The PDK used here is ASAP7 with modified .lib files: the timing, capacitance and power values were changed, while the .lef, .gds and wire RC files are unchanged. All results below are for the modified .lib, and differ from what the original PDK gives.

**config.mk**
```make
export PLATFORM = asap7
export DESIGN_NAME = rsa256_tx_sender_flat
export DESIGN_NICKNAME = d
export VERILOG_FILES = /design/src/rtl/rsa256_tx_sender_if.sv /design/src/rtl/rsa256_tx_sender.sv /design/src/flat_wrapper.sv
export SDC_FILE = /design/constraint.sdc
export NUM_CORES = 1
export LEC_CHECK = 0
export BUFFER_PORTS_ARGS = -buffer_cell BUFx4_ASAP7_75t_R
export CORE_MARGIN = 1
export CORE_UTILIZATION = 56
export CORNER = WC
export DETAILED_ROUTE_END_ITERATION = 10
export GPL_TIMING_DRIVEN = 0
export PLACE_DENSITY = 0.87
export SETUP_SLACK_MARGIN = 10.0
export SLEW_MARGIN = 20
export SYNTH_ARGS = -nofsm -noshare
export SYNTH_HDL_FRONTEND = slang
export SYNTH_SLANG_ARGS = --single-unit
export WC_NLDM_LIB_FILES = /design/modified/asap7sc7p5t_AO_RVT_SS_nldm_211120.lib /design/modified/asap7sc7p5t_INVBUF_RVT_SS_nldm_220122.lib /design/modified/asap7sc7p5t_OA_RVT_SS_nldm_211120.lib /design/modified/asap7sc7p5t_SIMPLE_RVT_SS_nldm_211120.lib /design/modified/asap7sc7p5t_SEQ_RVT_SS_nldm_220123.lib
```
**constraint.sdc**
```tcl
# times in ps, capacitances in fF
create_clock -name i_clk -period 620 [get_ports i_clk]
set_clock_uncertainty 20 [all_clocks]
set_input_delay 93 -clock i_clk [delete_from_list [all_inputs] [get_ports i_clk]]
set_output_delay 93 -clock i_clk [all_outputs]
set_load 1 [all_outputs]
```
**src/rtl/rsa256_tx_sender_if.sv**
```systemverilog
// Port bundle for the RSA256 egress sender: the result-word handshake from
// Rsa256Core plus the Avalon-MM master bus toward the RS232 UART.
interface rsa256_tx_sender_if;
  logic [255:0] i_data;
  logic         i_valid;
  logic         o_ready;
  logic         o_done;
  logic [4:0]   o_avm_address;
  logic         o_avm_read;
  logic         o_avm_write;
  logic [31:0]  o_avm_writedata;
  logic [31:0]  i_avm_readdata;
  logic         i_avm_waitrequest;

  // Sender side: owns the ready/done flags and the Avalon strobes.
  modport master (
    input  i_data, i_valid, i_avm_readdata, i_avm_waitrequest,
    output o_ready, o_done, o_avm_address, o_avm_read, o_avm_write, o_avm_writedata
  );

  // Environment side: producer of the word and the UART slave.
  modport slave (
    output i_data, i_valid, i_avm_readdata, i_avm_waitrequest,
    input  o_ready, o_done, o_avm_address, o_avm_read, o_avm_write, o_avm_writedata
  );
endinterface

```
**src/rtl/rsa256_tx_sender.sv**
```systemverilog
// RSA256 egress sender: takes one result word, then for each byte (MSB first)
// polls the UART status register until TX is free and writes the byte to the
// TX data register. Every output comes straight from a flop.
module rsa256_tx_sender #(
  parameter int         NUM_BYTES   = 31,
  parameter logic [4:0] STATUS_ADDR = 5'd8,
  parameter logic [4:0] TX_ADDR     = 5'd4,
  parameter int         TX_OK_BIT   = 6
) (
  input logic              i_clk,
  input logic              i_rst,
  rsa256_tx_sender_if.master bus
);

  localparam int          SW       = 8 * NUM_BYTES;
  localparam logic [5:0]  LAST_CNT = 6'(NUM_BYTES - 1);

  typedef enum logic [1:0] {S_IDLE, S_POLL, S_WRITE, S_DONE} state_t;

  state_t        state_r, state_s;
  logic [SW-1:0] shift_r, shift_s;
  logic [5:0]    cnt_r, cnt_s;

  logic          ready_r, ready_s;
  logic          done_r, done_s;
  logic          read_r, read_s;
  logic          write_r, write_s;
  logic [4:0]    address_r, address_s;
  logic [31:0]   writedata_r, writedata_s;

  // Next-state logic: the shift register only moves when a byte write is accepted.
  always_comb begin
    state_s = state_r;
    shift_s = shift_r;
    cnt_s   = cnt_r;
    case (state_r)
      S_IDLE: begin
        if (bus.i_valid) begin
          shift_s = bus.i_data[SW-1:0];
          cnt_s   = 6'd0;
          state_s = S_POLL;
        end else begin
          state_s = S_IDLE;
        end
      end
      S_POLL: begin
        if (!bus.i_avm_waitrequest) begin
          if (bus.i_avm_readdata[TX_OK_BIT]) begin
            state_s = S_WRITE;
          end else begin
            state_s = S_POLL;
          end
        end else begin
          state_s = S_POLL;
        end
      end
      S_WRITE: begin
        if (!bus.i_avm_waitrequest) begin
          shift_s = shift_r << 4'd8;
          cnt_s   = cnt_r + 6'd1;
          if (cnt_r == LAST_CNT) begin
            state_s = S_DONE;
          end else begin
            state_s = S_POLL;
          end
        end else begin
          state_s = S_WRITE;
        end
      end
      S_DONE: begin
        state_s = S_IDLE;
      end
      default: begin
        state_s = S_IDLE;
      end
    endcase
  end

  // Output decode from the upcoming state so the flops present it next cycle.
  always_comb begin
    ready_s     = 1'b0;
    done_s      = 1'b0;
    read_s      = 1'b0;
    write_s     = 1'b0;
    address_s   = STATUS_ADDR;
    writedata_s = 32'd0;
    case (state_s)
      S_IDLE:  ready_s = 1'b1;
      S_POLL:  read_s  = 1'b1;
      S_WRITE: begin
        write_s     = 1'b1;
        address_s   = TX_ADDR;
        writedata_s = {24'd0, shift_s[SW-1 -: 8]};
      end
      S_DONE:  done_s  = 1'b1;
      default: ready_s = 1'b0;
    endcase
  end

  // State, datapath and output registers; reset wins over everything.
  always_ff @(posedge i_clk) begin
    if (i_rst) begin
      state_r     <= S_IDLE;
      shift_r     <= {SW{1'b0}};
      cnt_r       <= 6'd0;
      ready_r     <= 1'b1;
      done_r      <= 1'b0;
      read_r      <= 1'b0;
      write_r     <= 1'b0;
      address_r   <= STATUS_ADDR;
      writedata_r <= 32'd0;
    end else begin
      state_r     <= state_s;
      shift_r     <= shift_s;
      cnt_r       <= cnt_s;
      ready_r     <= ready_s;
      done_r      <= done_s;
      read_r      <= read_s;
      write_r     <= write_s;
      address_r   <= address_s;
      writedata_r <= writedata_s;
    end
  end

  assign bus.o_ready         = ready_r;
  assign bus.o_done          = done_r;
  assign bus.o_avm_read      = read_r;
  assign bus.o_avm_write     = write_r;
  assign bus.o_avm_address   = address_r;
  assign bus.o_avm_writedata = writedata_r;

endmodule

```
**src/flat_wrapper.sv**
```systemverilog
// flat-port wrapper written by rule: the top's interface ports become plain ports
module rsa256_tx_sender_flat 
#(
  parameter int         NUM_BYTES   = 31,
  parameter logic [4:0] STATUS_ADDR = 5'd8,
  parameter logic [4:0] TX_ADDR     = 5'd4,
  parameter int         TX_OK_BIT   = 6
)
  (i_clk, i_rst, bus_i_data, bus_i_valid, bus_i_avm_readdata, bus_i_avm_waitrequest, bus_o_ready, bus_o_done, bus_o_avm_address, bus_o_avm_read, bus_o_avm_write, bus_o_avm_writedata);
  rsa256_tx_sender_if bus_i ();
  input logic i_clk;
  input logic i_rst;
  input wire logic [$bits(bus_i.i_data)-1:0] bus_i_data;
  input wire logic [$bits(bus_i.i_valid)-1:0] bus_i_valid;
  input wire logic [$bits(bus_i.i_avm_readdata)-1:0] bus_i_avm_readdata;
  input wire logic [$bits(bus_i.i_avm_waitrequest)-1:0] bus_i_avm_waitrequest;
  output wire logic [$bits(bus_i.o_ready)-1:0] bus_o_ready;
  output wire logic [$bits(bus_i.o_done)-1:0] bus_o_done;
  output wire logic [$bits(bus_i.o_avm_address)-1:0] bus_o_avm_address;
  output wire logic [$bits(bus_i.o_avm_read)-1:0] bus_o_avm_read;
  output wire logic [$bits(bus_i.o_avm_write)-1:0] bus_o_avm_write;
  output wire logic [$bits(bus_i.o_avm_writedata)-1:0] bus_o_avm_writedata;
  assign bus_i.i_data = bus_i_data;
  assign bus_i.i_valid = bus_i_valid;
  assign bus_i.i_avm_readdata = bus_i_avm_readdata;
  assign bus_i.i_avm_waitrequest = bus_i_avm_waitrequest;
  assign bus_o_ready = bus_i.o_ready;
  assign bus_o_done = bus_i.o_done;
  assign bus_o_avm_address = bus_i.o_avm_address;
  assign bus_o_avm_read = bus_i.o_avm_read;
  assign bus_o_avm_write = bus_i.o_avm_write;
  assign bus_o_avm_writedata = bus_i.o_avm_writedata;
  rsa256_tx_sender #(.NUM_BYTES(NUM_BYTES), .STATUS_ADDR(STATUS_ADDR), .TX_ADDR(TX_ADDR), .TX_OK_BIT(TX_OK_BIT)) u_core (.i_clk(i_clk), .i_rst(i_rst), .bus(bus_i));
endmodule
```
**asap7_excerpts/config.mk**
```make
# Excerpt of asap7/config.mk
# The design's config.mk overrides what is set with ?=.
export DONT_USE_CELLS          = *x1p*_ASAP7* *xp*_ASAP7*
export DONT_USE_CELLS          += SDF* ICG*
export IO_PLACER_H             ?= M4
export IO_PLACER_V             ?= M5
export MIN_ROUTING_LAYER       ?= M2
export MIN_CLK_ROUTING_LAYER   ?= M4
export MAX_ROUTING_LAYER       ?= M7
```
**asap7_excerpts/tech.lef**
```lef
# Excerpt of asap7/lef/asap7_tech_1x_201209.lef
LAYER M1
  TYPE ROUTING ;
  DIRECTION VERTICAL ;
  PITCH 0.036 ;
  WIDTH 0.018 ;
END M1
LAYER M2
  TYPE ROUTING ;
  DIRECTION HORIZONTAL ;
  WIDTH 0.018 ;
  PITCH 0.045 0.036 ;
END M2
LAYER M3
  TYPE ROUTING ;
  DIRECTION VERTICAL ;
  PITCH 0.036 ;
  WIDTH 0.018 ;
END M3
LAYER M4
  TYPE ROUTING ;
  DIRECTION HORIZONTAL ;
  PITCH 0.048 ;
  WIDTH 0.024 ;
END M4
LAYER M5
  TYPE ROUTING ;
  DIRECTION VERTICAL ;
  PITCH 0.048 ;
  WIDTH 0.024 ;
END M5
LAYER M6
  TYPE ROUTING ;
  DIRECTION HORIZONTAL ;
  PITCH 0.064 ;
  WIDTH 0.032 ;
END M6
LAYER M7
  TYPE ROUTING ;
  DIRECTION VERTICAL ;
  PITCH 0.064 ;
  WIDTH 0.032 ;
  TYPE ROUTING ;
  DIRECTION VERTICAL ;
END M7
# Excerpt of asap7/lef/asap7sc7p5t_28_R_1x_220121a.lef
SITE asap7sc7p5t
  CLASS CORE ;
  SIZE 0.054 BY 0.270 ;
END asap7sc7p5t
```
**asap7_excerpts/setRC.tcl**
```tcl
# Excerpt of asap7/setRC.tcl
# Resistance in kohm and capacitance in fF, per um of wire. Final timing uses extracted values instead.
set_layer_rc -layer M2 -resistance 4.62311E-02 -capacitance 1.84542E-01
set_layer_rc -layer M3 -resistance 3.63251E-02 -capacitance 1.53955E-01
set_layer_rc -layer M4 -resistance 2.03083E-02 -capacitance 1.89434E-01
set_layer_rc -layer M5 -resistance 1.93005E-02 -capacitance 1.71593E-01
set_layer_rc -layer M6 -resistance 1.18619E-02 -capacitance 1.76146E-01
set_layer_rc -layer M7 -resistance 1.25311E-02 -capacitance 1.47030E-01
set_wire_rc -signal -resistance 3.23151E-02 -capacitance 1.73323E-01
set_wire_rc -clock -resistance 5.13971E-02 -capacitance 1.44549E-01
```
**asap7_excerpts/modified/cells.lib**
```liberty
/* modified .lib (not the original values) */
/* An excerpt, not the whole library; the values are the modified ones that the flow read. It holds,
   for a selection of cell families, the type with the most instances after synthesis (run 1). Some
   cells of the worst setup path after synthesis (run 1) are included. Some of that path's arcs have
   their delay table, with only the index points near the path's slews and loads. Further tables are
   examples, with their first few index points only. All files have the units and conditions of the
   first. Other cells, attributes and tables are omitted. */
/* /design/modified/asap7sc7p5t_AO_RVT_SS_nldm_211120.lib (modified) */
library (asap7sc7p5t_AO_RVT_SS_nldm_211120) {
  delay_model : table_lookup;
  capacitive_load_unit (1,ff);
  leakage_power_unit : "1pW";
  time_unit : "1ps";
  voltage_unit : "1V";
  nom_voltage : 0.63;
  lu_table_template (delay_template_7x7_x1) {
    variable_1 : input_net_transition;
    variable_2 : total_output_net_capacitance;
  }
  power_lut_template (power_template_7x7_x1) {
    variable_1 : input_transition_time;
    variable_2 : total_output_net_capacitance;
  }
  cell (AO22x1_ASAP7_75t_R) {
    area : 0.13122;
    leakage_power () {
      value : 1162.79;
    }
    pin (Y) {
      direction : output;
      function : "(A1 * A2) + (B1 * B2)";
      timing () {
        related_pin : "A1";
        timing_sense : positive_unate;
        timing_type : combinational;
        cell_rise (delay_template_7x7_x1) {
          index_1 ("5, 10, 20");
          index_2 ("0.72, 1.44");
          values ( \
            "36.1861, 42.9259", \
            "37.7965, 44.5357", \
            "40.8676, 47.5995" \
          );
        }
      }
      internal_power () {
        related_pin : "B2";
        when : "(!A1 * !A2 * B1)";
        rise_power (power_template_7x7_x1) {
          index_1 ("5, 10, 20");
          index_2 ("0.72, 1.44");
          values ( \
            "0.111781, 0.11595", \
            "0.10967, 0.113584", \
            "0.106007, 0.109366" \
          );
        }
      }
    }
    pin (A1) {
      direction : input;
      capacitance : 0.343941;
      rise_capacitance : 0.343941;
      fall_capacitance : 0.342557;
    }
    pin (A2) {
      direction : input;
      capacitance : 0.376872;
      rise_capacitance : 0.374521;
      fall_capacitance : 0.376872;
    }
    pin (B1) {
      direction : input;
      capacitance : 0.366112;
      rise_capacitance : 0.366112;
      fall_capacitance : 0.361376;
    }
    pin (B2) {
      direction : input;
      capacitance : 0.391427;
      rise_capacitance : 0.391427;
      fall_capacitance : 0.391246;
    }
  }
}
/* /design/modified/asap7sc7p5t_INVBUF_RVT_SS_nldm_220122.lib (modified) */
library (asap7sc7p5t_INVBUF_RVT_SS_nldm_211120) {
  lu_table_template (delay_template_7x7_x1) {
    variable_1 : input_net_transition;
    variable_2 : total_output_net_capacitance;
  }
  power_lut_template (power_template_7x7_x1) {
    variable_1 : input_transition_time;
    variable_2 : total_output_net_capacitance;
  }
  cell (BUFx2_ASAP7_75t_R) {
    area : 0.0729;
    leakage_power () {
      value : 1320.13;
    }
    pin (Y) {
      direction : output;
      function : "A";
      internal_power () {
        related_pin : "A";
        rise_power (power_template_7x7_x1) {
          index_1 ("5, 10, 20");
          index_2 ("1.44, 2.88");
          values ( \
            "0.110917, 0.115969", \
            "0.109383, 0.114266", \
            "0.10601, 0.110147" \
          );
        }
      }
    }
    pin (A) {
      direction : input;
      capacitance : 0.491305;
      rise_capacitance : 0.491305;
      fall_capacitance : 0.491184;
    }
  }
  cell (BUFx4f_ASAP7_75t_R) {
    area : 0.11664;
    pin (Y) {
      direction : output;
      function : "A";
      timing () {
        related_pin : "A";
        timing_sense : positive_unate;
        timing_type : combinational;
        cell_rise (delay_template_7x7_x1) {
          index_1 ("40, 80, 160, 320");
          index_2 ("2.88, 5.76, 11.52");
          values ( \
            "41.4698, 47.6023, 58.8022", \
            "52.6299, 58.9637, 70.3324", \
            "68.3474, 75.0367, 86.6074", \
            "89.5903, 97.0111, 108.973" \
          );
        }
        cell_fall (delay_template_7x7_x1) {
          index_1 ("10, 20, 40");
          index_2 ("2.88, 5.76");
          values ( \
            "32.5603, 37.8909", \
            "36.81, 42.1325", \
            "44.9262, 50.3043" \
          );
        }
      }
    }
    pin (A) {
      direction : input;
      capacitance : 0.920154;
      rise_capacitance : 0.920154;
      fall_capacitance : 0.919382;
    }
  }
  cell (INVx1_ASAP7_75t_R) {
    area : 0.04374;
    leakage_power () {
      value : 438.438;
    }
    pin (Y) {
      direction : output;
      function : "!A";
      timing () {
        related_pin : "A";
        timing_sense : negative_unate;
        timing_type : combinational;
        cell_rise (delay_template_7x7_x1) {
          index_1 ("5, 10");
          index_2 ("0.72, 1.44, 2.88");
          values ( \
            "8.14754, 11.9911, 19.5805", \
            "9.59851, 13.4686, 21.0667" \
          );
        }
      }
    }
    pin (A) {
      direction : input;
      capacitance : 0.4688;
      rise_capacitance : 0.4688;
      fall_capacitance : 0.468271;
    }
  }
}
/* /design/modified/asap7sc7p5t_OA_RVT_SS_nldm_211120.lib (modified) */
library (asap7sc7p5t_OA_RVT_SS_nldm_211120) {
  lu_table_template (delay_template_7x7_x1) {
    variable_1 : input_net_transition;
    variable_2 : total_output_net_capacitance;
  }
  cell (OA21x2_ASAP7_75t_R) {
    area : 0.10206;
    leakage_power () {
      value : 1921.67;
    }
    pin (Y) {
      direction : output;
      function : "(A1 * B) + (A2 * B)";
      timing () {
        related_pin : "A2";
        timing_sense : positive_unate;
        timing_type : combinational;
        cell_rise (delay_template_7x7_x1) {
          index_1 ("10, 20, 40");
          index_2 ("1.44, 2.88");
          values ( \
            "43.9043, 52.0891", \
            "48.5384, 56.64", \
            "57.4495, 65.5161" \
          );
        }
      }
    }
    pin (A1) {
      direction : input;
      capacitance : 0.359104;
      rise_capacitance : 0.355832;
      fall_capacitance : 0.359104;
    }
    pin (A2) {
      direction : input;
      capacitance : 0.380047;
      rise_capacitance : 0.380047;
      fall_capacitance : 0.379501;
    }
    pin (B) {
      direction : input;
      capacitance : 0.372126;
      rise_capacitance : 0.372126;
      fall_capacitance : 0.367883;
    }
  }
  cell (OAI21x1_ASAP7_75t_R) {
    area : 0.11664;
    pin (Y) {
      direction : output;
      function : "(!A1 * !A2) + (!B)";
      timing () {
        related_pin : "A1";
        timing_sense : negative_unate;
        timing_type : combinational;
        cell_rise (delay_template_7x7_x1) {
          index_1 ("10, 20, 40");
          index_2 ("2.88, 5.76");
          values ( \
            "42.9372, 68.6856", \
            "47.2436, 73.0463", \
            "55.8662, 81.8608" \
          );
        }
      }
    }
    pin (A1) {
      direction : input;
      capacitance : 0.719768;
      rise_capacitance : 0.719768;
      fall_capacitance : 0.712936;
    }
    pin (A2) {
      direction : input;
      capacitance : 0.612057;
      rise_capacitance : 0.612057;
      fall_capacitance : 0.610749;
    }
    pin (B) {
      direction : input;
      capacitance : 0.817292;
      rise_capacitance : 0.816648;
      fall_capacitance : 0.817292;
    }
  }
}
/* /design/modified/asap7sc7p5t_SIMPLE_RVT_SS_nldm_211120.lib (modified) */
library (asap7sc7p5t_SIMPLE_RVT_SS_nldm_211120) {
  lu_table_template (delay_template_7x7_x1) {
    variable_1 : input_net_transition;
    variable_2 : total_output_net_capacitance;
  }
  cell (AND2x2_ASAP7_75t_R) {
    area : 0.08748;
    leakage_power () {
      value : 2506.89;
    }
    pin (Y) {
      direction : output;
      function : "(A * B)";
      timing () {
        related_pin : "A";
        timing_sense : positive_unate;
        timing_type : combinational;
        cell_fall (delay_template_7x7_x1) {
          index_1 ("10, 20, 40, 80");
          index_2 ("1.44, 2.88");
          values ( \
            "30.1063, 34.6571", \
            "33.5074, 38.0689", \
            "40.6189, 45.1634", \
            "52.2626, 57.0324" \
          );
        }
      }
      timing () {
        related_pin : "B";
        timing_sense : positive_unate;
        timing_type : combinational;
        cell_rise (delay_template_7x7_x1) {
          index_1 ("20, 40");
          index_2 ("1.44, 2.88");
          values ( \
            "31.5479, 36.9877", \
            "37.5883, 43.006" \
          );
        }
      }
    }
    pin (A) {
      direction : input;
      capacitance : 0.366947;
      rise_capacitance : 0.366947;
      fall_capacitance : 0.358466;
    }
    pin (B) {
      direction : input;
      capacitance : 0.402118;
      rise_capacitance : 0.401708;
      fall_capacitance : 0.402118;
    }
  }
  cell (NAND2x1_ASAP7_75t_R) {
    area : 0.08748;
    leakage_power () {
      value : 1336.07;
    }
    pin (Y) {
      direction : output;
      function : "(!A) + (!B)";
      timing () {
        related_pin : "A";
        timing_sense : negative_unate;
        timing_type : combinational;
        cell_rise (delay_template_7x7_x1) {
          index_1 ("5, 10, 20");
          index_2 ("0.72, 1.44");
          values ( \
            "12.5298, 16.5029", \
            "13.9062, 17.9133", \
            "16.8674, 20.8503" \
          );
        }
      }
    }
    pin (A) {
      direction : input;
      capacitance : 0.841658;
      rise_capacitance : 0.841658;
      fall_capacitance : 0.812102;
    }
    pin (B) {
      direction : input;
      capacitance : 0.841244;
      rise_capacitance : 0.84116;
      fall_capacitance : 0.841244;
    }
  }
  cell (NOR2x1_ASAP7_75t_R) {
    area : 0.08748;
    leakage_power () {
      value : 1595.99;
    }
    pin (Y) {
      direction : output;
      function : "(!A * !B)";
      timing () {
        related_pin : "A";
        timing_sense : negative_unate;
        timing_type : combinational;
        cell_rise (delay_template_7x7_x1) {
          index_1 ("5, 10, 20");
          index_2 ("0.72, 1.44");
          values ( \
            "12.2713, 16.3634", \
            "13.7076, 17.83", \
            "16.1939, 20.3472" \
          );
        }
      }
    }
    pin (A) {
      direction : input;
      capacitance : 0.78037;
      rise_capacitance : 0.757866;
      fall_capacitance : 0.78037;
    }
    pin (B) {
      direction : input;
      capacitance : 0.793193;
      rise_capacitance : 0.793193;
      fall_capacitance : 0.791763;
    }
  }
  cell (OR2x2_ASAP7_75t_R) {
    area : 0.08748;
    leakage_power () {
      value : 1331.15;
    }
    pin (Y) {
      direction : output;
      function : "(A) + (B)";
      timing () {
        related_pin : "A";
        timing_sense : positive_unate;
        timing_type : combinational;
        cell_rise (delay_template_7x7_x1) {
          index_1 ("5, 10");
          index_2 ("1.44, 2.88");
          values ( \
            "32.6008, 39.2321", \
            "34.9541, 41.5792" \
          );
        }
      }
    }
    pin (A) {
      direction : input;
      capacitance : 0.392618;
      rise_capacitance : 0.385654;
      fall_capacitance : 0.392618;
    }
    pin (B) {
      direction : input;
      capacitance : 0.404061;
      rise_capacitance : 0.404061;
      fall_capacitance : 0.403226;
    }
  }
  cell (TIELOx1_ASAP7_75t_R) {
    area : 0.04374;
    leakage_power () {
      value : 1.14404;
    }
    pin (L) {
      direction : output;
      function : "0";
    }
  }
  cell (XNOR2x2_ASAP7_75t_R) {
    area : 0.16038;
    leakage_power () {
      value : 2427.17;
    }
    pin (Y) {
      direction : output;
      function : "(A * B) + (!A * !B)";
      timing () {
        related_pin : "A";
        timing_sense : positive_unate;
        timing_type : combinational;
        when : "B";
        cell_rise (delay_template_7x7_x1) {
          index_1 ("5, 10, 20");
          index_2 ("1.44, 2.88, 5.76");
          values ( \
            "39.9601, 47.3348, 60.0769", \
            "41.6185, 48.9957, 61.7391", \
            "44.887, 52.2507, 64.9981" \
          );
        }
      }
    }
    pin (A) {
      direction : input;
      capacitance : 0.586424;
      rise_capacitance : 0.585895;
      fall_capacitance : 0.586424;
    }
    pin (B) {
      direction : input;
      capacitance : 0.558214;
      rise_capacitance : 0.558214;
      fall_capacitance : 0.502871;
    }
  }
}
/* /design/modified/asap7sc7p5t_SEQ_RVT_SS_nldm_220123.lib (modified) */
library (asap7sc7p5t_SEQ_RVT_SS_nldm_220123) {
  lu_table_template (delay_template_7x7) {
    variable_1 : input_net_transition;
    variable_2 : total_output_net_capacitance;
  }
  power_lut_template (passive_power_template_7x1) {
    variable_1 : input_transition_time;
  }
  cell (DFFHQNx1_ASAP7_75t_R) {
    area : 0.2916;
    leakage_power () {
      value : 3211.2;
    }
    pin (QN) {
      direction : output;
      function : "IQN";
      timing () {
        related_pin : "CLK";
        timing_sense : non_unate;
        timing_type : rising_edge;
        cell_fall (delay_template_7x7) {
          index_1 ("5, 10");
          index_2 ("0.72, 1.44");
          values ( \
            "75.1482, 84.2041", \
            "77.1243, 86.1755" \
          );
        }
      }
    }
    pin (CLK) {
      direction : input;
      capacitance : 0.312647;
      rise_capacitance : 0.312597;
      fall_capacitance : 0.312647;
      internal_power () {
        when : "(!D * !QN)";
        fall_power (passive_power_template_7x1) {
          index_1 ("5, 10");
          values ( \
            "0.424224, 0.422247" \
          );
        }
      }
    }
    pin (D) {
      direction : input;
      capacitance : 0.367308;
      rise_capacitance : 0.367308;
      fall_capacitance : 0.36306;
    }
    ff (IQN,IQNN) {
      clocked_on : "CLK";
      next_state : "!D";
    }
  }
}
```
# results with the modified .lib
Use of the excerpt's cells after synthesis (run 1):

Instances and area
* BUFx2: count 357, area 26.025 sq um
* DFFHQNx1: count 269, area 78.440 sq um
* INVx1: count 260, area 11.372 sq um
* AO22x1: count 248, area 32.543 sq um
* AND2x2: count 248, area 21.695 sq um
* OA21x2: count 242, area 24.699 sq um
* NOR2x1: count 12, area 1.050 sq um
* BUFx4f: count 3, area 0.350 sq um
* XNOR2x2: count 2, area 0.321 sq um
* OAI21x1: count 2, area 0.233 sq um
* NAND2x1: count 2, area 0.175 sq um
* OR2x2: count 2, area 0.175 sq um
* TIELOx1: count 1, area 0.044 sq um
* other types (14): count 60, area 6.444 sq um
* all cells: count 1708, area 203.566 sq um

Worst setup path after synthesis (run 1), arc by arc:

Ideal clock, no wire load.

* path kind: reg2reg
* clock arrival at the launching flip-flop: 0.0 ps

Arcs
* DFFHQNx1: pins CLK to QN, edge in and out rise to fall, slew at the input 0.0 ps, load capacitance 0.92 fF, arc delay 75.7 ps
* BUFx4f: pins A to Y, edge in and out fall to fall, slew at the input 36.2 ps, load capacitance 5.12 fF, arc delay 47.6 ps
* AND2x2: pins A to Y, edge in and out fall to fall, slew at the input 23.9 ps, load capacitance 1.39 fF, arc delay 34.7 ps
* OAI21x1: pins A1 to Y, edge in and out fall to rise, slew at the input 14.7 ps, load capacitance 5.44 fF, arc delay 67.9 ps
* BUFx4f: pins A to Y, edge in and out rise to rise, slew at the input 123.4 ps, load capacitance 8.33 fF, arc delay 72.8 ps
* BUFx4f: pins A to Y, edge in and out rise to rise, slew at the input 44.9 ps, load capacitance 4.02 fF, arc delay 45.3 ps
* AND2x2: pins B to Y, edge in and out rise to rise, slew at the input 24.9 ps, load capacitance 0.38 fF, arc delay 29.0 ps
* OA21x2: pins A2 to Y, edge in and out rise to rise, slew at the input 11.0 ps, load capacitance 0.57 fF, arc delay 39.4 ps
* BUFx3: pins A to Y, edge in and out rise to rise, slew at the input 19.3 ps, load capacitance 0.37 fF, arc delay 28.2 ps

* arrival time: 440.7 ps
* required time: 570.0 ps
* slack: 129.3 ps

# results with the modified .lib
==> impl_metrics.csv, run 1 <==
group,metric,value,unit
placed_design,gp_congestion,0.585,
die,die_h,21.1,um
pwr,powerDensity,3460,nW/um^2
synthesis,syn_inst,1708,
placed_design,dp_hpwl,3.23,mm
layout,multi_input_area,84.4,um^2
synthesis,syn_area_per_cell,0.119,um^2
synthesis,async_flop_share,0,%
sta,hold_ws,22.9,ps
die,start_util,56.7,%
global_routing,grt_pass1_wl,6.57,mm
clock_tree,cts_sinks,269,
die,coreArea,359,um^2
layout,layout_commonest_cell,"BUFx2",
pwr,power.leakage,2920,nW
die,die_area,444,um^2
sta,rsz0062_at_grt,"no",
clock_tree,path_clk_slew,26,ps
die,rows,70,
clock_tree,cts_buffers,30,
layout,syn_to_final_growth,20.4,%
clock_tree,root_buffer,"BUFx4",
setup_path,critPathArrivalTime,716,ps
setup_path,cp-start-kind,"flop",
synthesis,yosysUniqueCellTypes,27,
detailed_routing,drc,0,
sta,worst_pin_slew,225,ps
sta,fin_crit_sh,94.1,%
setup_path,worstPathRequired,753,ps
die,chipWidth,21.1,um
sta,period_minus_slack,583,ps
detailed_routing,firstDrtPassIters,4,
layout,final_area,245,um^2
synthesis,syn_area,204,um^2
detailed_routing,postRouteAntennaNets,0,
run_status,status,"completed",
hold_path,hold_path.class,"primary input to flop",
layout,finalNetCount,2349,
detailed_routing,drt_iter0_markers,217,
global_routing,grt-ovfl-total,0,
detailed_routing,vias,14300,
sta,finalSetupTns,0,ps
sta,maxSlewHeadroom,29.8,%
synthesis,synth_area_leaders,"DFFHQNx1 39%, AO22x1 16%, BUFx2 13%, OA21x2 12%, AND2x2 11%",
setup_path,crit_fanout,10,
die,ios,333,
synthesis,synthFlopType,"DFFHQNx1",
clock_tree,htreeDepth,1,
layout,stdcell_count,2220,
layout,fillers,1797,
detailed_routing,wl_per_cell,1.87,um
detailed_routing,wl,4.16,mm
placed_design,placed_area,236,um^2
global_routing,grt_pass1_vias,14000,
synthesis,synth-seq-cells,269,
synthesis,ys_seq_area_share,38.5,%
clock_tree,post-cts-setup-buffers,0,
layout,drive_above_1_share,59.4,%
clock_tree,cts_tree,"done",
layout,mostFrequentLayoutCells,"382 x BUFx2, 269 x BUFx4, 269 x DFFHQNx1",
sta,setup_viol,0,
layout,antennaDiodeCount,0,
clock_tree,clockBufferDepth,3,
synthesis,yosysTopAreaCell,"DFFHQNx1",
synthesis,yosys_warnings,1,
detailed_routing,via_per_inst,6.42,
placed_design,dp_cells,2140,
sta,slew_violations,0,
global_routing,grt.total_usage,11.3,%
synthesis,synth_top_area_share,38.5,%
setup_path,crit_type,"flop to flop",
clock_tree,clk_latency,175,ps
sta,hold_viol_final,0,
placed_design,io_buffers,266,
global_routing,grt_max_degree,15,
setup_path,endpoint_kind,"flop",
flow_run,maxCapViolations,0,
layout,seq_area,78.4,um^2
pwr,ir_worst_vdd,0.00133,V
sta,fmax,1.71,GHz
[synthesized netlist by cell type, drive strengths merged, types with 2 or more instances]
cell	count
INV	260
NAND2	2
XNOR2	2
OAI21	2
BUF	389
OA21	242
OR2	2
DFFHQN	269
AND3	6
OA211	10
AO21	2
AOI21	4
NOR3	2
AO22	248
NOR2	12
AND2	248
[flip-flops by register name, summed over array words and instances (netlist names)]
register	cells
u_core.cnt_r	6
u_core.bus.o_avm_writedata	8
u_core.bus.o_avm_address	2
u_core.shift_r	248
u_core.bus.o_done	1
u_core.bus.o_avm_read	1
u_core.bus.o_ready	1
u_core.state_r	2
[per-stage QoR]
stage,setup WS [ps],power (mW),utilization (%)
2_1_floorplan,129,0.564,-
3_3_place_gp,27.0,0.607,65.7
3_5_place_dp,25.9,0.609,65.7
4_1_cts,38.6,0.849,68.0
5_1_grt,13.9,0.874,68.2
6_report,36.8,0.847,68.2
[area by class of cell]
cell class                 count  share of cell area, %
multi-input combinational    789                   34.5
tap                          140                   1.67
tie                           27                  0.482
timing repair buffer         291                   11.8
clock buffer                  49                   2.85
clock inverter                 6                  0.131
sequential                   269                   32.0
buffer                       389                   11.9
inverter                     260                   4.64
[cells by family after synthesis]
kind of cell | after synthesis | synth area share [%]
AND/OR/NAND/NOR | 277 | 12.0
other | 1 | 0.0215
XOR/XNOR | 2 | 0.158
AO/OA/AOI/OAI | 510 | 29.3
buffers and inverters | 649 | 20.0
flip-flops | 269 | 38.5
[layer usage]
layer | vias up | GRT usage (%) | routed length, um
M5 | 0 | 2.56 | 171
M2 | 7309 | 25.8 | 1530
M3 | 794 | 23.4 | 1980
M6 | 0 | 0 | 0
M4 | 202 | 2.96 | 474
M7 | - | 0 | 0
M1 | 5954 | - | -
[report_power, final]
part,switching (mW),internal [mW]
Sequential,0.00597,0.412
Clock,0.115,0.133
Combinational,0.0645,0.113
Total,0.186,0.659
[critical path, cell delays in order, from the launching register on]
cell and delay, ps:
DFFHQNx1 86, BUFx4f 48, AND2x2 37, OAI21x1 111
BUFx4f 93, BUFx3 62, OA211x2 69, BUFx2 33
[path summary, 6_finish.rpt]
kind         cells past startpoint                            end  slack (ps)                          from
max reg2reg                      7   u_core.cnt_r[1]$_SDFFE_PP0P_          37  u_core.state_r[1]$_SDFF_PP0_
max                              7   u_core.cnt_r[1]$_SDFFE_PP0P_          37  u_core.state_r[1]$_SDFF_PP0_
min reg2reg                      1   u_core.cnt_r[4]$_SDFFE_PP0P_          74  u_core.cnt_r[4]$_SDFFE_PP0P_
min                              6  u_core.bus.o_ready$_SDFF_PP1_          23         bus_i_avm_waitrequest
[repair_timing]
item	4_1_cts	5_1_grt
hold buffers	15	10
resized for setup	0	0
hold endpoints to repair	16	10
Power figures use the tool's default switching activity.
==> run 2, diff against run 1 <==
--- a/config.mk
+++ b/config.mk
@@ -5,13 +5,14 @@
 export SDC_FILE = /design/constraint.sdc
 export NUM_CORES = 1
 export LEC_CHECK = 0
+export ABC_AREA = 1
 export BUFFER_PORTS_ARGS = -buffer_cell BUFx4_ASAP7_75t_R
 export CORE_MARGIN = 1
-export CORE_UTILIZATION = 56
+export CORE_UTILIZATION = 57
 export CORNER = WC
 export DETAILED_ROUTE_END_ITERATION = 10
 export GPL_TIMING_DRIVEN = 0
-export PLACE_DENSITY = 0.87
+export PLACE_DENSITY = 0.88
 export SETUP_SLACK_MARGIN = 10.0
 export SLEW_MARGIN = 20
 export SYNTH_ARGS = -nofsm -noshare
# results with the modified .lib
==> run 2 against run 1 <==
  * Design area increased by 17%
  * Count of clock-buffer cells in the layout shrank 8
  * Clock power decreased by 4%
  * Fmax increased by 15%
  * Via count is 26% higher
  * Critical endpoint is now u_core.shift_r[234]$_SDFFE_PP0P_
  * Largest cell class unchanged
  * Largest power group unchanged
==> impl_metrics.csv, run 2 <==
group,metric,value,unit
synthesis,syn_inst,1775,
detailed_routing,vias,18000,
synthesis,synth_comb_area_leader,"simple AND/OR/NAND/NOR gates",
synthesis,synthAdderAreaFrac,0,%
pwr,power.leakage,3060,nW
synthesis,ys_seq_area_share,36.9,%
clock_tree,cts_buffers,30,
global_routing,grt_max_degree,15,
placed_design,dpl_worst_slack,138,ps
layout,finalNetCount,2872,
detailed_routing,drc,0,
layout,layout_commonest_cell,"BUFx2",
detailed_routing,wl_per_cell,2.13,um
synthesis,yosys_warnings,1,
synthesis,synth_most_common_cell,"NOR2x1",
setup_path,r2r_start,"u_core.state_r[1]$_SDFF_PP0_",
placed_design,placed_area,245,um^2
sta,layout_setup_ws,113,ps
layout,antennaDiodeCount,0,
global_routing,grt.total_usage,15.2,%
clock_tree,htreeDepth,1,
placed_design,dp_hpwl,3.56,mm
global_routing,grt_pass1_vias,17900,
setup_path,crit_fanout,10,
sta,worst_pin_slew,146,ps
clock_tree,cts_tree,"done",
hold_path,hold_path.class,"primary input to flop",
setup_path,endpoint_kind,"flop",
synthesis,synthSimpleGateAreaFrac,38.0,%
synthesis,yosysTopAreaCell,"DFFHQNx1",
layout,drive_above_1_share,37.5,%
layout,largest_register_ffs,248,
sta,finalSetupTns,0,ps
setup_path,crit_type,"flop to flop",
pwr,comb_power_share,25.4,%
hold_path,worstHoldPathCells,7,
hold_path,hold_start,"bus_i_avm_readdata[6]",
synthesis,synth-seq-cells,269,
global_routing,grt_pass1_wl,8.93,mm
pwr,ir_worst_vdd,0.00163,V
synthesis,ys_top_cells_by_count,"538 x NOR2x1, 269 x DFFHQNx1, 257 x NAND2x1",
synthesis,synthFlopType,"DFFHQNx1",
setup_path,cp-start-kind,"flop",
clock_tree,clk_latency,176,ps
synthesis,synth_area_leaders,"DFFHQNx1 37%, NOR2x1 22%, NAND2x1 11%, OAI22x1 8.3%, INVx1 5.0%",
die,die_h,21.3,um
hold_path,whs_endpoint,"u_core.bus.o_avm_address[3]$_SDFF_PP1_",
pwr,powerDensity,3110,nW/um^2
synthesis,async_flop_share,0,%
die,coreArea,370,um^2
die,rows,71,
synthesis,yosysUniqueCellTypes,26,
layout,final_area,287,um^2
pwr,power_switching,0.248,mW
clock_tree,post-cts-setup-buffers,0,
detailed_routing,firstDrtPassIters,4,
clock_tree,clockBufferDepth,3,
detailed_routing,wl,5.84,mm
clock_tree,root_buffer,"BUFx4",
layout,mostFrequentLayoutCells,"573 x BUFx2, 538 x NOR2x1, 269 x DFFHQNx1",
global_routing,grt-ovfl-total,0,
placed_design,io_buffers,265,
layout,syn_to_final_growth,34.9,%
sta,rsz0062_at_grt,"no",
detailed_routing,postRouteAntennaNets,0,
detailed_routing,via_per_inst,6.55,
layout,top_register,"u_core.shift_r",
clock_tree,path_clk_slew,26,ps
setup_path,r2r_cells,8,
setup_path,critPathArrivalTime,642,ps
sta,fin_crit_sh,81.8,%
synthesis,syn_area,213,um^2
pwr,p_clk_share,26.6,%
placed_design,dp_cells,2208,
clock_tree,cts_sinks,269,
pwr,switching_share,27.8,%
die,die_area,455,um^2
sta,setup_viol,0,
sta,fmax,1.97,GHz
run_status,status,"completed",
sta,period_minus_slack,507,ps
sta,slew_violations,0,
pwr,power_frac_seq,47.9,%
pwr,p_int,0.642,mW
synthesis,synth_top_area_share,36.9,%
die,chipWidth,21.3,um
synthesis,synth-xor-area-share,0,%
flow_run,maxCapViolations,0,
synthesis,syn_area_per_cell,0.120,um^2
sta,maxSlewHeadroom,54.4,%
detailed_routing,drt_iter0_markers,239,
synthesis,synth_compound_area_share,13.7,%
layout,stdcell_count,2742,
die,start_util,57.6,%
sta,hold_viol_final,0,
setup_path,r2r_setup_slack,113,ps
setup_path,r2r-end,"u_core.shift_r[234]$_SDFFE_PP0P_",
setup_path,worstPathRequired,755,ps
die,ios,333,
placed_design,gp_congestion,0.582,
-- run 2: power by group through the flow --
stage / registers (mW) / clock network [mW] / logic (mW)
final: 0.428 / 0.238 / 0.227
after global routing: 0.429 / 0.250 / 0.237
after CTS: 0.427 / 0.235 / 0.219
after detailed placement: 0.440 / 0 / 0.186
after global placement: 0.440 / 0 / 0.184
after floorplan: 0.438 / 0 / 0.136
-- run 2: critical path, cell delays in order (launching register included) --
cell	delay, ps
DFFHQNx1	131
INVx2	37
NAND3x2	55
NAND2x2	33
BUFx2	90
NOR2x1	32
NOR2x1	21
AOI21x1	22
BUFx2	41
-- run 2: through the flow --
stage	util (%)	hold slack [ps]	power, mW
CTS	77.1	-29.6	0.881
detailed placement	66.3	77.5	0.626
global placement	66.3	74.7	0.624
global route	77.7	0.559	0.916
finish	77.7	5.05	0.893
floorplan	-	72.0	0.575
-- run 2: area by class of cell --
| type | instances | area (um^2) |
|---|---|---|
| Tie cell | 27 | 1.18 |
| Timing Repair Buffer | 747 | 62.2 |
| Clock buffer | 41 | 6.17 |
| Clock inverter | 11 | 0.554 |
| Fill cell | 1513 | 82.6 |
| Sequential cell | 269 | 78.4 |
| Inverter | 248 | 10.9 |
| Buffer | 149 | 13.4 |
| Tap cell | 142 | 4.14 |
| Multi-Input combinational cell | 1108 | 110 |
-- run 2: cells by family after synthesis --
logic type,after synthesis
AND/OR/NAND/NOR,894
buffers and inverters,397
flip-flops,269
AO/OA/AOI/OAI,214
other,1
-- run 2: layer usage --
layer | GRT usage [%] | share of wire, % | vias to the layer above | wire (um)
M1 | - | - | 6975 | -
M5 | 4.81 | 5.2 | 0 | 301
M3 | 33.9 | 52 | 1316 | 3020
M4 | 3.12 | 11 | 282 | 616
M7 | 0 | 0 | - | 0
M6 | 0 | 0 | 0 | 0
M2 | 31.4 | 33 | 9397 | 1900
-- run 2: worst max path at each step --
stage / slack [ps] / startpoint / to
2_1_floorplan: 207 / u_core.state_r[0]$_SDFF_PP0_ / u_core.shift_r[152]$_SDFFE_PP0P_
3_3_place_gp: 146 / bus_i_avm_waitrequest / u_core.shift_r[43]$_SDFFE_PP0P_
3_5_place_dp: 138 / bus_i_avm_waitrequest / u_core.shift_r[220]$_SDFFE_PP0P_
4_1_cts: 125 / u_core.state_r[1]$_SDFF_PP0_ / u_core.shift_r[233]$_SDFFE_PP0P_
5_1_grt: 97 / u_core.state_r[1]$_SDFF_PP0_ / u_core.shift_r[234]$_SDFFE_PP0P_
6_report: 113 / u_core.state_r[1]$_SDFF_PP0_ / u_core.shift_r[234]$_SDFFE_PP0P_
-- run 2: repair_timing --
item / 4_1_cts / 5_1_grt
endpoints found under the hold margin: 251 / 29
hold buffers: 454 / 28
resized for setup: 0 / 0
==> run 3, diff against run 2 <==
--- a/config.mk
+++ b/config.mk
@@ -5,14 +5,14 @@
 export SDC_FILE = /design/constraint.sdc
 export NUM_CORES = 1
 export LEC_CHECK = 0
-export ABC_AREA = 1
+export ABC_AREA = 0
 export BUFFER_PORTS_ARGS = -buffer_cell BUFx4_ASAP7_75t_R
 export CORE_MARGIN = 1
-export CORE_UTILIZATION = 57
+export CORE_UTILIZATION = 51
 export CORNER = WC
 export DETAILED_ROUTE_END_ITERATION = 10
 export GPL_TIMING_DRIVEN = 0
-export PLACE_DENSITY = 0.88
+export PLACE_DENSITY = 0.84
 export SETUP_SLACK_MARGIN = 10.0
 export SLEW_MARGIN = 20
 export SYNTH_ARGS = -nofsm -noshare
==> constraint.sdc (replaced) <==
# times in ps, capacitances in fF
create_clock -name i_clk -period 420 [get_ports i_clk]
set_clock_uncertainty 20 [all_clocks]
set_input_delay 63 -clock i_clk [delete_from_list [all_inputs] [get_ports i_clk]]
set_output_delay 63 -clock i_clk [all_outputs]
set_load 1 [all_outputs]
# results with the modified .lib
==> run 3 against run 2 <==
  * The flow now finishes with violations (negative setup slack)
  * Largest cell class unchanged
  * Fmax is 4.3% higher
  * Sequential share of layout area grew 1.6 points
  * Highest routed layer is now M7
  * Largest power group unchanged
  * First-iteration DRC count shrank 28%
  * Global-route usage is 3.4 points lower
==> impl_metrics.csv, run 3 (synthesis results as in run 1) <==
group,metric,value,unit
sta,fmax,2.06,GHz
sta,period_minus_slack,486,ps
run_status,status,"complete, but fails checks",
detailed_routing,top_layer,"M7",
placed_design,io_buffers,266,
layout,final_area,271,um^2
global_routing,grt-ovfl-total,0,
layout,syn_to_final_growth,33.3,%
sta,hold_viol_final,0,
layout,layout_commonest_cell,"BUFx2",
detailed_routing,postRouteAntennaNets,0,
setup_path,r2r_start,"u_core.state_r[1]$_SDFF_PP0_",
global_routing,grt_pass1_vias,15400,
sta,fin_crit_sh,116,%
setup_path,critPathArrivalTime,616,ps
clock_tree,htreeDepth,1,
flow_run,maxCapViolations,0,
sta,hold_ws,10.1,ps
layout,mostFrequentLayoutCells,"426 x BUFx2, 272 x INVx1, 269 x BUFx4, 269 x DFFHQNx1, 248 x AO22x1",
detailed_routing,via_per_inst,6.35,
layout,finalNetCount,2606,
sta,layout_setup_ws,-66.2,ps
layout,largest_register_ffs,248,
sta,worst_pin_slew,93.6,ps
layout,top_register,"u_core.shift_r",
clock_tree,root_buffer,"BUFx4",
setup_path,r2r-end,"u_core.shift_r[52]$_SDFFE_PP0P_",
die,coreArea,393,um^2
placed_design,placed_area,242,um^2
detailed_routing,drc,0,
die,start_util,51.8,%
layout,antennaDiodeCount,0,
placed_design,dp_hpwl,3.36,mm
clock_tree,path_clk_slew,27,ps
layout,fin_util,69.1,%
detailed_routing,wl,4.79,mm
detailed_routing,wl_m2,1.71,mm
clock_tree,cts_buffers,31,
global_routing,grt_max_degree,15,
clock_tree,cts_sinks,269,
setup_path,r2r_setup_slack,-66,ps
placed_design,gp_congestion,0.568,
run_status,violations,"negative setup slack",
detailed_routing,vias,15800,
sta,slew_violations,0,
detailed_routing,firstDrtPassIters,4,
layout,drive_above_1_share,63.7,%
sta,maxSlewHeadroom,70.7,%
setup_path,cp-endpoint,"u_core.shift_r[52]$_SDFFE_PP0P_",
die,ios,333,
sta,setup_viol,260,
detailed_routing,wl_m3,2.36,mm
clock_tree,clockBufferDepth,3,
setup_path,endpoint_kind,"flop",
setup_path,r2r_cells,9,
die,die_area,483,um^2
pwr,power.leakage,3350,nW
global_routing,grt.total_usage,11.7,%
setup_path,crit_fanout,10,
global_routing,grt_pass1_wl,7.47,mm
clock_tree,cts_tree,"done",
hold_path,hold_path.class,"primary input to flop",
sta,rsz0062_at_grt,"yes",
setup_path,crit_type,"flop to flop",
setup_path,cp-start-kind,"flop",
clock_tree,clk_latency,179,ps
detailed_routing,m4_length,509,um
die,rows,73,
setup_path,worstPathRequired,550,ps
die,die_h,22.0,um
pwr,powerDensity,4730,nW/um^2
detailed_routing,wl_per_cell,1.93,um
detailed_routing,drt_iter0_markers,173,
pwr,ir_worst_vdd,0.00251,V
setup_path,cp-startpoint,"u_core.state_r[1]$_SDFF_PP0_",
die,chipWidth,22.0,um
[run 3: worst min-delay path by stage]
| stage | startpoint | cells after the start | slack, ps | end |
|---|---|---|---|---|
| 2_1_floorplan | i_rst | 1 | 34 | u_core.bus.o_avm_read$_SDFF_PP0_ |
| 3_3_place_gp | u_core.cnt_r[4]$_SDFFE_PP0P_ | 1 | 70 | u_core.cnt_r[4]$_SDFFE_PP0P_ |
| 3_5_place_dp | u_core.cnt_r[4]$_SDFFE_PP0P_ | 1 | 72 | u_core.cnt_r[4]$_SDFFE_PP0P_ |
| 4_1_cts | bus_i_data[6] | 5 | 0.1 | u_core.shift_r[6]$_SDFFE_PP0P_ |
| 5_1_grt | bus_i_valid | 6 | 2 | u_core.cnt_r[3]$_SDFFE_PP0P_ |
| 6_report | bus_i_valid | 7 | 10 | u_core.cnt_r[4]$_SDFFE_PP0P_ |
[run 3: worst max-delay path: stages, from the launching register on]
cell	delay, ps
DFFHQNx1	88
BUFx6f	44
AND2x4	29
OAI21x1	29
BUFx6f	49
BUFx12f	44
BUFx6f	39
AND2x2	30
OA21x2	44
BUFx3	33
[run 3: power by group]
| group | switching, mW | leakage [nW] | internal (mW) |
|---|---|---|---|
| registers | 0.00887 | 737 | 0.609 |
| clock network | 0.169 | 82.7 | 0.179 |
| logic | 0.111 | 2530 | 0.204 |
| total | 0.289 | 3350 | 0.992 |
[run 3: routing by layer]
layer | vias up | track usage, %
M7 | - | 0.0936
M6 | 2 | 0.0130
M5 | 4 | 3.09
M4 | 208 | 3.29
M3 | 949 | 24.7
M2 | 8137 | 25.6
M1 | 6467 | -
[run 3: repair_timing]
action	in CTS	in global routing
hold endpoints to repair	256	9
gates resized for setup	64	5
setup buffers	2	2
hold buffers	267	9
cloned	1	0
pin swaps	14	7
setup endpoints to repair	272	275
[run 3: final cells by class]
| class | count | area (um^2) |
|---|---|---|
| multi-input cells | 789 | 86.8 |
| tie cells | 27 | 1.18 |
| plain buffers | 389 | 34.6 |
| flip-flops and latches | 269 | 78.4 |
| inverters | 260 | 11.4 |
| fillers | 1715 | 121 |
| clock buffers | 42 | 6.20 |
| well taps | 146 | 4.26 |
| clock inverters | 13 | 0.598 |
| repair buffers | 547 | 47.8 |
[run 3: stage by stage]
stage                     power, mW  TNS, ps  setup WS, ps  instances
final                          1.28   -12322         -66.2       2482
after floorplan               0.848   -11099         -54.8       1734
after CTS                      1.28   -11391         -55.2       2471
after detailed placement      0.915   -27883          -127       2146
after global routing           1.32   -15734         -77.2       2482
after global placement        0.912   -28009          -127       2146
